[config.mk]
export PLATFORM = asap7
export DESIGN_NAME = i2c_target
export DESIGN_NICKNAME = d
export VERILOG_FILES = /design/src/rtl/i2c_pkg.sv /design/src/rtl/i2c_shift_rx.sv /design/src/rtl/i2c_target.sv
export SDC_FILE = /design/constraint.sdc
export NUM_CORES = 1
export LEC_CHECK = 0
export BUFFER_PORTS_ARGS = -buffer_cell BUFx2_ASAP7_75t_R
export CAP_MARGIN = 25
export CELL_PAD_IN_SITES_DETAIL_PLACEMENT = 1
export CELL_PAD_IN_SITES_GLOBAL_PLACEMENT = 1
export CORE_ASPECT_RATIO = 1.75
export CORE_MARGIN = 1.2
export CORE_UTILIZATION = 40
export CORNER = TC
export DETAILED_ROUTE_END_ITERATION = 8
export HOLD_SLACK_MARGIN = 6.0
export PLACE_DENSITY = 0.83
export RECOVER_POWER = 50
export SKIP_CTS_REPAIR_TIMING = 1
export SLEW_MARGIN = 5
export SYNTH_ARGS = -nofsm -noshare
export SYNTH_HDL_FRONTEND = slang
export SYNTH_SLANG_ARGS = --single-unit
[constraint.sdc]
# times in ps, capacitances in fF
create_clock -name clk -period 240 [get_ports clk]
set_input_delay 12 -clock clk [delete_from_list [all_inputs] [get_ports clk]]
set_output_delay 12 -clock clk [all_outputs]
set_load 0.5 [all_outputs]
[src/rtl/i2c_pkg.sv]
// i2c_pkg: shared I2C state encoding and bus constants.
// Used by both the controller and the target side.
package i2c_pkg;

  typedef enum logic [1:0] {
    IDLE,
    ADDRESS,
    DATA,
    ACK
  } state_t;

  localparam int          BYTE_W            = 8;
  localparam logic        IDLE_LEVEL        = 1'b1;
  localparam logic [7:0]  GENERAL_CALL_ADDR = 8'h00;

endpackage

[src/rtl/i2c_shift_rx.sv]
// i2c_shift_rx: MSB-first receive shifter with 3-bit bit counter.
// rx_byte already includes the bit on the wire this cycle.
module i2c_shift_rx
  import i2c_pkg::*;
(
  input  logic              clk,
  input  logic              rst,
  input  logic              sda,
  input  logic              shift_en,
  output logic [BYTE_W-1:0] rx_byte,
  output logic              last
);

  // The oldest bit is never read back, so only seven are stored.
  logic [BYTE_W-2:0] sr;
  logic [2:0]        bit_cnt;

  assign rx_byte = {sr, sda};
  assign last    = (bit_cnt == 3'd7);

  always_ff @(posedge clk) begin
    if (!rst) begin
      sr      <= '0;
      bit_cnt <= '0;
    end else begin
      if (shift_en) sr <= rx_byte[BYTE_W-2:0];
      bit_cnt <= shift_en ? bit_cnt + 3'd1 : 3'd0;
    end
  end

endmodule

[src/rtl/i2c_target.sv]
// i2c_target: receive-side I2C framer with address match and ACK.
// Define I2C_TGT_GENERAL_CALL_EN to also accept address 8'h00.
module i2c_target
  import i2c_pkg::*;
#(
  parameter logic [7:0] OWN_ADDR = 8'hA9,
  parameter int         DATA_W   = 8
) (
  input  logic              clk,
  input  logic              rst,
  input  logic              sda,
  output logic              sda_ack_n,
  output logic [DATA_W-1:0] data_out,
  output logic              data_valid,
  output logic              addr_match,
  output logic              busy
);

  state_t            state, state_n;
  logic              first, first_n;
  logic [DATA_W-1:0] data_n;
  logic              valid_n, ack_n_n, match_n, hit;
  logic [BYTE_W-1:0] rx_byte;
  logic              last;

  i2c_shift_rx u_rx (
    .clk      (clk),
    .rst      (rst),
    .sda      (sda),
    .shift_en (state == ADDRESS || state == DATA),
    .rx_byte  (rx_byte),
    .last     (last)
  );

`ifdef I2C_TGT_GENERAL_CALL_EN
  assign hit = (rx_byte == OWN_ADDR) ||
               (rx_byte == GENERAL_CALL_ADDR);
`else
  assign hit = (rx_byte == OWN_ADDR);
`endif

  always_comb begin
    state_n = state;
    first_n = first;
    data_n  = data_out;
    match_n = addr_match;
    valid_n = 1'b0;
    ack_n_n = 1'b1;
    unique case (state)
      IDLE: begin
        if (sda != IDLE_LEVEL) state_n = ADDRESS;
      end
      ADDRESS: begin
        if (last) begin
          state_n = DATA;
          first_n = 1'b1;
          match_n = hit;
        end
      end
      DATA: begin
        // An all-ones continuation byte is the line released.
        if (last) begin
          if (!first && rx_byte == {BYTE_W{IDLE_LEVEL}}) begin
            state_n = IDLE;
            match_n = 1'b0;
          end else begin
            state_n = ACK;
            first_n = 1'b0;
            if (addr_match) begin
              data_n  = rx_byte;
              valid_n = 1'b1;
              ack_n_n = 1'b0;
            end
          end
        end
      end
      ACK: begin
        state_n = DATA;
      end
      default: state_n = IDLE;
    endcase
  end

  always_ff @(posedge clk) begin
    if (!rst) begin
      state      <= IDLE;
      first      <= 1'b0;
      data_out   <= '0;
      data_valid <= 1'b0;
      sda_ack_n  <= 1'b1;
      addr_match <= 1'b0;
      busy       <= 1'b0;
    end else begin
      state      <= state_n;
      first      <= first_n;
      data_out   <= data_n;
      data_valid <= valid_n;
      sda_ack_n  <= ack_n_n;
      addr_match <= match_n;
      busy       <= (state_n != IDLE);
    end
  end

endmodule

==> impl_summary.txt, run 1 <==
----------------------------------------------------
[Status]
  Run status ... finished, violations left
  Violations in the final reports ... setup timing

[Placed design]
  RD Place Congestion ... between 0.4 and 0.5
  Number of instances in the placed design ... 209
  Sum of net half-perimeters after detailed placement ... 244 µm
  Count of buffers from port buffering ... 14
  DP Worst Slack ... -7.14 ps
  Placed inst area ... approximately 20 µm²

[Clocking]
  CTS clk-pin slew, worst paths ... 41 ps
  Clock Tree Root ... BUFx2_ASAP7_75t_R
  Total CTS buffers ... 3
  Maximum clock path buffer count ... 2
  Source-to-sink clock delay at the later pin of the worst-skew pair ... 50 ps
  CTS tree ... built
  Sink Count ... 25
  Level count of the clock H-tree ... 1

[Finish]
  Number of inserted diodes ... 0
  Number of fillers in the final layout ... 295
  Final Non-Filler Cells ... approximately 220
  Summed area of non-filler cells in the final layout ... 20.4 µm²
  Growth of design area from synthesis to finish ... 26.1%
  Ratio of cells with drive above 1 in the final layout ... approximately two fifths
  Highest-count cells in the layout ignoring fill and taps ... INVx1_ASAP7_75t_R (25), DFFHQNx1_ASAP7_75t_R (25), BUFx2_ASAP7_75t_R (20)
  Post-layout utilization of the core ... a little over half
  Area occupied by multi-input gates ... around 7 µm²
  Number of nets in the layout ... 162
  FF/Latch Area ... 7.29 µm²

[Setup path]
  Startpoint of the worst register-to-register path ... u_rx.bit_cnt[0]$_SDFF_PN0_
  First element of the critical path ... u_rx.bit_cnt[0]$_SDFF_PN0_
  Kind of end point of the critical path ... flop
  Critical Path RT ... 278 ps
  Slowest CP cell ... DFFHQNx1_ASAP7_75t_R
  Capture point of the critical path ... data_out[7]$_SDFFE_PN0P_
  Depth of the worst register-to-register path ... 6
  Reg2reg setup slack ... -10 ps
  Cell breakdown of the critical path ... OR3x1, OR4x1, AO21x2, BUFx6f, NAND2x1, OA211x2
  Crit path DAT ... around 290 ps
  Slowest stage delay, CP ... 62 ps
  Largest driver fanout on the critical path ... 5
  Endpoint of the most critical register-to-register path ... data_out[7]$_SDFFE_PN0P_
  Crit path launch type ... flop
  Crit Path Class ... reg2reg

[Route]
  Routed vias ... around 1200
  Routed M4 length ... between 15 and 20 µm
  Number of DRC violations after detailed-routing iteration 0 ... 46
  Average vias per placed instance ... 5.54
  Final routed wire length divided by cell count ... 1.52 µm
  First-pass DRT Iterations ... 2
  Final antenna-violating net count ... 0
  Length of routed wiring on M2 ... approximately 120 µm
  Post-detailed-route DRC marker count ... 0
  Routed WL ... 331 µm
  M3 layer wire length in the routed design ... 183 µm

[Power]
  IR drop worst, VDD ... 4.91 mV
  Leakage dissipation ... just under 20 nW
  Power per standard cell area ... 10100 nW/µm²

[Floorplan]
  Die Y ... approximately 11 µm
  Initial cell density of the core ... roughly 42%
  Floorplan Core Area ... 38.5 µm²
  Die Outline Area ... 78.0 µm²
  I/O pins ... 15
  Placement Rows ... 30
  Horizontal extent of the die ... 7.21 µm

[Timing]
  Fraction of the cycle the final worst path needs ... 104%
  Period minus WS final ... 250 ps
  Transition at the pin with the smallest max-transition slack ... 71.1 ps
  Number of max-slew violations in the final report ... 0
  RSZ-0062 raised after global routing ... true
  Post-layout worst setup margin ... -9.96 ps
  Peak clock frequency supported by timing ... 4.00 GHz
  Final number of hold-violating endpoints ... 0
  Worst-case clock skew ... ~4.4 ps
  Setup violations, final ... 8
  Max-Slew Margin vs Limit ... slightly below 80%

[Synthesis]
  Sequential-to-total area share from yosys stat ... 45.0%
  Flip-flop and latch count after synthesis ... 25
  Post-synth cell types ... 23
  Gate count of the mapped netlist ... 127
  Netlist area before placement ... roughly 16 µm²
  Post-synthesis average cell area ... 0.128 µm²
  Warning count from the yosys run ... 1
  Post-Syn Nets ... 130

[Global routing]
  Number of global-route vias before repair ... 1200
  All-layer global routing usage ... under 10%
  Pin count of the biggest net entering global routing ... 25
  Final global-route overflow total ... 0
  First-pass GRT wire length ... 508 µm

[Hold path]
  Classification of the worst-slack hold path ... in2reg

[Run]
  Number of max-cap violations ... 0

----------------------------------------------------
==> metrics by stage <==
stage                     total power, W  setup TNS, ps  hold WS (ps)
after floorplan                 0.000150           -112          31.4
after global placement          0.000157              0          54.2
after detailed placement        0.000158          -54.6          55.0
after CTS                       0.000206          -77.0         -6.37
after global routing            0.000211          -95.0          9.71
final                           0.000206          -60.3          11.8
==> synthesized netlist by cell type <==
cell type             number  area (µm²)
AO32x1_ASAP7_75t_R         1       0.117
BUFx12f_ASAP7_75t_R        1       0.262
NAND2x1_ASAP7_75t_R       13        1.14
AND4x1_ASAP7_75t_R         4       0.408
BUFx2_ASAP7_75t_R          4       0.292
OR4x1_ASAP7_75t_R          2       0.204
AOI21x1_ASAP7_75t_R        2       0.233
NOR3x1_ASAP7_75t_R         1       0.160
OR3x1_ASAP7_75t_R          2       0.175
BUFx6f_ASAP7_75t_R         1       0.146
AO21x1_ASAP7_75t_R        13        1.14
OR2x2_ASAP7_75t_R          1      0.0875
AND3x1_ASAP7_75t_R         3       0.262
AND5x1_ASAP7_75t_R         3       0.350
NOR2x1_ASAP7_75t_R         3       0.262
INVx1_ASAP7_75t_R         25        1.09
DFFHQNx1_ASAP7_75t_R      25        7.29
INVx2_ASAP7_75t_R          1      0.0583
OAI21x1_ASAP7_75t_R        1       0.117
XOR2x2_ASAP7_75t_R         1       0.160
OA21x2_ASAP7_75t_R         2       0.204
AND2x2_ASAP7_75t_R         2       0.175
OA211x2_ASAP7_75t_R       16        1.87
==> layer usage <==
metal | vias up | part of all wire, % | GRT usage, %
M1 | 489 | - | -
M2 | 656 | 35 | 9.17
M3 | 51 | 55 | 12.1
M4 | 12 | 5.7 | 0.983
M5 | 0 | 3.9 | 2.46
M6 | 0 | 0 | 0
M7 | - | 0 | 0
==> critical path: cells and delay by family (launching register included) <==
| family | cells | cell delay [ps] |
|---|---|---|
| compound gates | 2 | 61 |
| flops | 1 | 62 |
| simple gates | 3 | 88 |
| buf+inv | 1 | 23 |
==> worst min-delay path by stage <==
stage	endpoint	from	depth (start not counted)	slack [ps]
4_1_cts	data_out[0]$_SDFFE_PN0P_	sda	2	-6
6_report	data_out[0]$_SDFFE_PN0P_	sda	3	12
5_1_grt	data_out[0]$_SDFFE_PN0P_	sda	3	10
3_3_place_gp	data_out[0]$_SDFFE_PN0P_	sda	2	54
2_1_floorplan	data_out[0]$_SDFFE_PN0P_	sda	1	31
3_5_place_dp	data_out[0]$_SDFFE_PN0P_	sda	2	55
==> flip-flops by register name (all words and copies together) (netlist names) <==
name          count
sda_ack_n         1
data_out          8
u_rx.bit_cnt      3
busy              1
data_valid        1
u_rx.sr           7
state             2
addr_match        1
first             1
==> cell type report <==
type	count	share of cell area, %
Multi-Input combinational cell	70	35.3
Sequential cell	25	35.7
Tap cell	60	8.57
Timing Repair Buffer	33	13.4
Clock buffer	4	1.43
Inverter	26	5.64
==> power by group <==
group | switching (W) | internal, W | leakage, nW
clock | 0.0000359 | 0.0000171 | 0.273
sequential | 0.00000274 | 0.000127 | 5.53
combinational | 0.0000118 | 0.0000118 | 13.5
total | 0.0000504 | 0.000155 | 19.3
==> cells by family (layout without fill, tap and decap cells) <==
kind of cell           after synthesis  count (layout)  share of synthesized area (%)
AO/OA/AOI/OAI                       35              35                           22.7
XOR/XNOR                             1               1                          0.990
buffers and inverters               32              63                           11.4
flip-flops                          25              25                           45.0
AND/OR/NAND/NOR                     34              34                           19.9
Note: power is estimated with default switching activity, not from simulation.
==> run 2: changes to the inputs <==
--- a/config.mk
+++ b/config.mk
@@ -17,6 +17,7 @@
 export HOLD_SLACK_MARGIN = 6.0
 export PLACE_DENSITY = 0.83
 export RECOVER_POWER = 50
+export SETUP_SLACK_MARGIN = 15.0
 export SKIP_CTS_REPAIR_TIMING = 1
 export SLEW_MARGIN = 5
 export SYNTH_ARGS = -nofsm -noshare
==> run 2 against run 1 <==
  * The run still ends with setup timing unresolved
  * Global-route usage grew 0.41 points
  * Via count shrank 0.33%
  * Clock power grew 2%
  * Clock skew shrank 0.23 ps
  * Non-clock buffer count grew 8
  * Power grew 0.61%
  * Combinational power grew 2%
  * Hold slack lost 0.89 ps
  * Utilization grew 1.5 points
  * Sequential cell count is the same
==> impl_summary.txt, run 2 (synthesis gave the netlist of run 1 again) <==
----------------------------------------------------
[Status]
  Run status ... finished, violations left
  Violations in the final reports ... setup timing

[Global routing]
  Final global-route overflow total ... 0
  Pin count of the biggest net entering global routing ... 25
  All-layer global routing usage ... 5.56%
  Number of global-route vias before repair ... 1258
  First-pass GRT wire length ... around 540 µm

[Timing]
  Period minus WS final ... between 200 and 250 ps
  Transition at the pin with the smallest max-transition slack ... 75.6 ps
  Final number of hold-violating endpoints ... 0
  Peak clock frequency supported by timing ... 4.04 GHz
  Max-Slew Margin vs Limit ... approximately 76%
  Number of max-slew violations in the final report ... 0
  Setup total negative slack ... -49.7 ps
  Fraction of the cycle the final worst path needs ... 103%
  Setup violations, final ... 8
  RSZ-0062 raised after global routing ... true
  Worst-case clock skew ... 4.20 ps
  Post-layout worst setup margin ... -7.24 ps

[Floorplan]
  I/O pins ... 15
  Floorplan Core Area ... 38.5 µm²
  Initial cell density of the core ... 42.1%
  Die Outline Area ... 78.0 µm²
  Placement Rows ... 30
  Horizontal extent of the die ... ~7.2 µm
  Die Y ... 10.8 µm

[Clocking]
  Maximum clock path buffer count ... 2
  CTS clk-pin slew, worst paths ... a little over 40 ps
  Level count of the clock H-tree ... 1
  Clock Tree Root ... BUFx2_ASAP7_75t_R
  Total CTS buffers ... 3
  Source-to-sink clock delay at the later pin of the worst-skew pair ... about 50 ps
  CTS tree ... built
  Sink Count ... 25

[Route]
  Final routed wire length divided by cell count ... 1.57 µm
  Final antenna-violating net count ... 0
  Average vias per placed instance ... 5.33
  First-pass DRT Iterations ... 2
  Routed WL ... approximately 360 µm
  Routed vias ... 1204
  Post-detailed-route DRC marker count ... 0
  Number of DRC violations after detailed-routing iteration 0 ... 14

[Hold path]
  Classification of the worst-slack hold path ... in2reg
  Hold Crit Start ... sda

[Setup path]
  Largest driver fanout on the critical path ... 4
  Crit path DAT ... 286 ps
  Critical Path RT ... roughly 280 ps
  Crit Path Class ... reg2reg
  First element of the critical path ... u_rx.bit_cnt[1]$_SDFF_PN0_
  Kind of end point of the critical path ... flop
  Startpoint of the worst register-to-register path ... u_rx.bit_cnt[1]$_SDFF_PN0_
  Crit path launch type ... flop

[Finish]
  Flip-flop count of the largest register after layout ... 8
  Number of nets in the layout ... 170
  Number of fillers in the final layout ... 283
  Number of inserted diodes ... 0
  Area occupied by multi-input gates ... about 7 µm²
  Summed area of non-filler cells in the final layout ... 21.0 µm²
  Highest-count cells in the layout ignoring fill and taps ... INVx1_ASAP7_75t_R (25), DFFHQNx1_ASAP7_75t_R (25), BUFx3_ASAP7_75t_R (23)
  Final Non-Filler Cells ... 226
  Growth of design area from synthesis to finish ... 29.6%
  Top reg by flops ... data_out
  Post-layout utilization of the core ... 54.5%
  FF/Latch Area ... 7.29 µm²
  Ratio of cells with drive above 1 in the final layout ... 41.6%
  Largest registers ranked by flip-flop count ... data_out x8, u_rx.sr x7, u_rx.bit_cnt x3

[Power]
  Power per standard cell area ... 9860 nW/µm²
  Leakage dissipation ... 20.9 nW
  IR drop worst, VDD ... just under 4 mV

[Placed design]
  Count of buffers from port buffering ... 14
  Placed inst area ... 19.6 µm²
  Sum of net half-perimeters after detailed placement ... 252 µm
  Number of instances in the placed design ... 210
  RD Place Congestion ... 0.482

[Run]
  Number of max-cap violations ... 0

----------------------------------------------------
-- run 2: cell count changes in the layout (fill, tap and decap cells not counted) --
cell,previous run,this run
BUFx3_ASAP7_75t_R,15,23
NOR3x1_ASAP7_75t_R,0,1
NOR3x2_ASAP7_75t_R,1,0
-- run 2: path summary, 6_finish.rpt --
path	to	cells after the start	slack (ps)
max	data_out[5]$_SDFFE_PN0P_	6	-7
min reg2reg	u_rx.bit_cnt[0]$_SDFF_PN0_	2	76
min	data_out[0]$_SDFFE_PN0P_	3	11
max reg2reg	data_out[5]$_SDFFE_PN0P_	6	-7
-- run 2: metrics by stage --
step	total power, W	hold WS (ps)	setup WS [ps]
2_1_floorplan	0.000150	31.4	-27.6
5_1_grt	0.000213	8.02	-14.5
6_report	0.000207	10.9	-7.24
4_1_cts	0.000206	-7.74	-8.24
3_3_place_gp	0.000157	54.1	-0.368
3_5_place_dp	0.000158	54.3	-4.95
-- run 2: per-layer routing --
metal  up-vias  routed length, µm  global-route usage, %
M1         506                  -                      -
M2         653                128                   9.39
M3          32                200                   13.3
M4          13                 13                   1.31
M5           0                 13                   2.68
M6           0                  0                      0
M7           -                  0                      0
-- run 2: worst max-delay path, cell delays in order, from the launching register on --
cell	delay [ps]
DFFHQNx1_ASAP7_75t_R	62
OR3x1_ASAP7_75t_R	43
OR4x1_ASAP7_75t_R	37
AO21x2_ASAP7_75t_R	32
BUFx4f_ASAP7_75t_R	24
NAND2x1_ASAP7_75t_R	10
OA211x2_ASAP7_75t_R	27
-- run 2: cell type report --
cell class / count / area share, %
Sequential cell: 25 / 34.7
Inverter: 26 / 5.49
Clock buffer: 4 / 1.39
Tap cell: 60 / 8.33
Multi-Input combinational cell: 70 / 33.7
Timing Repair Buffer: 41 / 16.4
-- run 2: power by group --
part / switching, W / internal (W)
Sequential: 0.00000291 / 0.000127
Clock: 0.0000366 / 0.0000171
Combinational: 0.0000118 / 0.0000120
Total: 0.0000514 / 0.000156
==> run 3: changes to the inputs <==
--- a/config.mk
+++ b/config.mk
@@ -5,17 +5,18 @@
 export SDC_FILE = /design/constraint.sdc
 export NUM_CORES = 1
 export LEC_CHECK = 0
+export ABC_AREA = 1
 export BUFFER_PORTS_ARGS = -buffer_cell BUFx2_ASAP7_75t_R
 export CAP_MARGIN = 25
 export CELL_PAD_IN_SITES_DETAIL_PLACEMENT = 1
 export CELL_PAD_IN_SITES_GLOBAL_PLACEMENT = 1
 export CORE_ASPECT_RATIO = 1.75
 export CORE_MARGIN = 1.2
-export CORE_UTILIZATION = 40
+export CORE_UTILIZATION = 41
 export CORNER = TC
 export DETAILED_ROUTE_END_ITERATION = 8
 export HOLD_SLACK_MARGIN = 6.0
-export PLACE_DENSITY = 0.83
+export PLACE_DENSITY = 0.84
 export RECOVER_POWER = 50
 export SETUP_SLACK_MARGIN = 15.0
 export SKIP_CTS_REPAIR_TIMING = 1
==> run 3 against run 2 <==
  * The flow now finishes without violations
  * Fmax up 7.2%
  * Via count is 0.66% higher
  * Routed wire length increased by 2.0%
  * Clock skew decreased by 0.16 ps
  * Synthesized cell count is 10% higher
  * Global-route usage decreased by 0.39 points
  * Worst setup slack improved by 17 ps
  * Sequential cell count unchanged
  * Synthesized area up 13%
  * Sequential share of layout area decreased by 2.6 points
==> impl_summary.txt, run 3 <==
----------------------------------------------------
[Floorplan]
  Die Outline Area ... 83.6 µm²
  Die Y ... 11.2 µm
  Placement Rows ... 32
  Horizontal extent of the die ... approximately 7.4 µm
  Floorplan Core Area ... 42.9 µm²
  Initial cell density of the core ... a little over two fifths
  I/O pins ... 15

[Synthesis]
  Post-Syn Nets ... 143
  Sequential-to-total area share from yosys stat ... 39.9%
  XOR/XNOR share of the synthesized area ... 0%
  Async set-reset flop share out of synthesis ... 0%
  Post-synth cell types ... 23
  Fraction of the mapped netlist area in adder cells ... 0%
  Ranking of synthesized cells by instance count ... DFFHQNx1_ASAP7_75t_R (25), INVx1_ASAP7_75t_R (23), OA21x2_ASAP7_75t_R (16)
  Netlist area before placement ... 18.3 µm²
  Most area-consuming cells after synthesis ... DFFHQNx1_ASAP7_75t_R (40%), OA21x2_ASAP7_75t_R (8.9%), NAND3x1_ASAP7_75t_R (8.8%)
  Area leader, netlist ... DFFHQNx1_ASAP7_75t_R
  Leading register cell type out of synthesis ... DFFHQNx1_ASAP7_75t_R
  Dominant combinational cell family by area after synthesis ... simple AND/OR/NAND/NOR gates
  Post-synthesis average cell area ... 0.130 µm²
  Gate count of the mapped netlist ... 140
  Flip-flop and latch count after synthesis ... 25
  Area share of and/or/nand/nor cells after synthesis ... between 20% and 30%
  Fraction of the mapped netlist area in compound gates ... 23.5%
  Warning count from the yosys run ... 1
  Portion of synthesized cell area occupied by the leading cell type ... 39.9%
  Most frequent cell after synthesis ... DFFHQNx1_ASAP7_75t_R

[Global routing]
  Pin count of the biggest net entering global routing ... 14
  Layer with the highest usage ... M3
  First-pass GRT wire length ... 548 µm
  GR M3 Demand/Resource ... 13.3%
  M4 usage ... under 10%
  All-layer global routing usage ... under 10%
  Final global-route overflow total ... 0
  Number of global-route vias before repair ... 1230
  M2 demand-to-capacity share in global routing ... under 10%

[Finish]
  Post-layout utilization of the core ... 52.8%
  Ratio of cells with drive above 1 in the final layout ... 38.7%
  Number of inserted diodes ... 0
  Largest registers ranked by flip-flop count ... data_out x8, u_rx.sr x7, u_rx.bit_cnt x3
  Most frequent standard cell in the layout excluding fill and tap cells ... DFFHQNx1_ASAP7_75t_R
  Number of nets in the layout ... 177
  Highest-count cells in the layout ignoring fill and taps ... DFFHQNx1_ASAP7_75t_R (25), INVx1_ASAP7_75t_R (24), BUFx2_ASAP7_75t_R (22)
  Summed area of non-filler cells in the final layout ... between 20 and 25 µm²
  Top reg by flops ... data_out
  Growth of design area from synthesis to finish ... 24.1%
  Flip-flop count of the largest register after layout ... 8

[Setup path]
  Crit path launch type ... flop
  Critical Path RT ... 281 ps
  Depth of the worst register-to-register path ... 9
  Endpoint of the most critical register-to-register path ... first$_SDFFE_PN0P_
  Kind of end point of the critical path ... flop
  First element of the critical path ... u_rx.sr[6]$_SDFFE_PN0P_
  Startpoint of the worst register-to-register path ... u_rx.sr[6]$_SDFFE_PN0P_
  Crit path DAT ... approximately 270 ps
  Reg2reg setup slack ... 9 ps
  Largest driver fanout on the critical path ... 3
  Crit Path Class ... reg2reg
  Capture point of the critical path ... first$_SDFFE_PN0P_

[Timing]
  Period minus WS final ... 231 ps
  Worst-case clock skew ... a little over 4 ps
  Max-Slew Margin vs Limit ... 62.8%
  Peak clock frequency supported by timing ... 4.34 GHz
  Number of max-slew violations in the final report ... 0
  Setup violations, final ... 0
  Fraction of the cycle the final worst path needs ... a little over nine tenths
  Setup total negative slack ... 0 ps
  Final number of hold-violating endpoints ... 0
  RSZ-0062 raised after global routing ... true
  Transition at the pin with the smallest max-transition slack ... 119 ps

[Clocking]
  CTS tree ... built
  Maximum clock path buffer count ... 2
  Clock Tree Root ... BUFx2_ASAP7_75t_R
  Total CTS buffers ... 3
  Sink Count ... 25
  Level count of the clock H-tree ... 1
  CTS clk-pin slew, worst paths ... 42 ps
  Source-to-sink clock delay at the later pin of the worst-skew pair ... 51 ps

[Status]
  Run status ... finished, final reports clean

[Route]
  First-pass DRT Iterations ... 2
  Average vias per placed instance ... slightly above 5
  Routed WL ... 362 µm
  Routed vias ... 1212
  Final antenna-violating net count ... 0
  Final routed wire length divided by cell count ... approximately 1.5 µm
  Number of DRC violations after detailed-routing iteration 0 ... 26
  Post-detailed-route DRC marker count ... 0

[Power]
  Leakage dissipation ... 19.8 nW
  IR drop worst, VDD ... roughly 3 mV
  Power per standard cell area ... 9350 nW/µm²

[Run]
  Number of max-cap violations ... 0

[Placed design]
  Count of buffers from port buffering ... 14
  Sum of net half-perimeters after detailed placement ... around 280 µm
  RD Place Congestion ... 0.456
  Placed inst area ... approximately 21 µm²

[Hold path]
  Classification of the worst-slack hold path ... in2reg

----------------------------------------------------
-- run 3: cell count changes in the layout (fill, tap and decap cells not counted), moves of 7 or more --
cell,previous run,this run
BUFx3_ASAP7_75t_R,23,13
NOR2x1_ASAP7_75t_R,3,10
AO21x1_ASAP7_75t_R,12,1
NAND3x1_ASAP7_75t_R,0,10
OA211x2_ASAP7_75t_R,16,0
OA21x2_ASAP7_75t_R,2,16
AOI21x1_ASAP7_75t_R,2,11
OAI21x1_ASAP7_75t_R,1,11
-- run 3: area by class of cell --
cell class              instances  area, µm²
clock buffers                   4      0.292
fillers                       305       20.3
inverters                      29       1.37
multi-input cells              83       9.26
flip-flops and latches         25       7.29
well taps                      64       1.87
repair buffers                 32       2.60
-- run 3: metal layers --
metal	wire length, µm	vias up
M4	13	12
M3	225	40
M7	0	-
M5	11	0
M2	111	650
M6	0	0
M1	-	510
-- run 3: logic make-up (layout without fill, tap and decap cells) --
| family | after synthesis | after routing |
|---|---|---|
| AOI/OAI and AO/OA | 39 | 39 |
| buffers and inverters | 33 | 65 |
| DFF | 25 | 25 |
| and+or+nand+nor | 43 | 44 |
-- run 3: power by group --
part           internal (W)  switching (W)
clock network     0.0000171      0.0000371
registers          0.000127     0.00000289
logic             0.0000126      0.0000158
total              0.000156      0.0000558
-- run 3: worst max-delay path, cell delays in order, from the launching register on --
cell and delay [ps]:
DFFHQNx1_ASAP7_75t_R 64, INVx3_ASAP7_75t_R 16, NAND2x2_ASAP7_75t_R 13, NOR2x2_ASAP7_75t_R 14
INVx2_ASAP7_75t_R 9, OAI21x1_ASAP7_75t_R 24, NOR2x2_ASAP7_75t_R 23, BUFx3_ASAP7_75t_R 23
NOR2x1_ASAP7_75t_R 10, OA21x2_ASAP7_75t_R 23
-- run 3: how the worst min path moves through the flow --
stage	start	to	slack [ps]	cells past startpoint
after floorplan	rst	data_valid$_SDFF_PP0_	18	1
after global placement	rst	u_rx.bit_cnt[0]$_SDFF_PN0_	52	2
after detailed placement	rst	u_rx.bit_cnt[0]$_SDFF_PN0_	53	2
after CTS	sda	u_rx.sr[0]$_SDFFE_PN0P_	-11	2
after global routing	rst	first$_SDFFE_PN0P_	7	3
final	rst	first$_SDFFE_PN0P_	10	3
-- run 3: per-stage QoR --
stage | cells | hold WS (ps) | worst slack, ps | total power, W
after global routing | 237 | 7.01 | 1.90 | 0.000218
after floorplan | 140 | 17.8 | 15.1 | 0.000155
final | 237 | 9.64 | 9.44 | 0.000212
after global placement | 220 | 51.8 | 11.9 | 0.000160
after CTS | 224 | -10.7 | 5.02 | 0.000209
after detailed placement | 220 | 52.7 | 6.80 | 0.000160
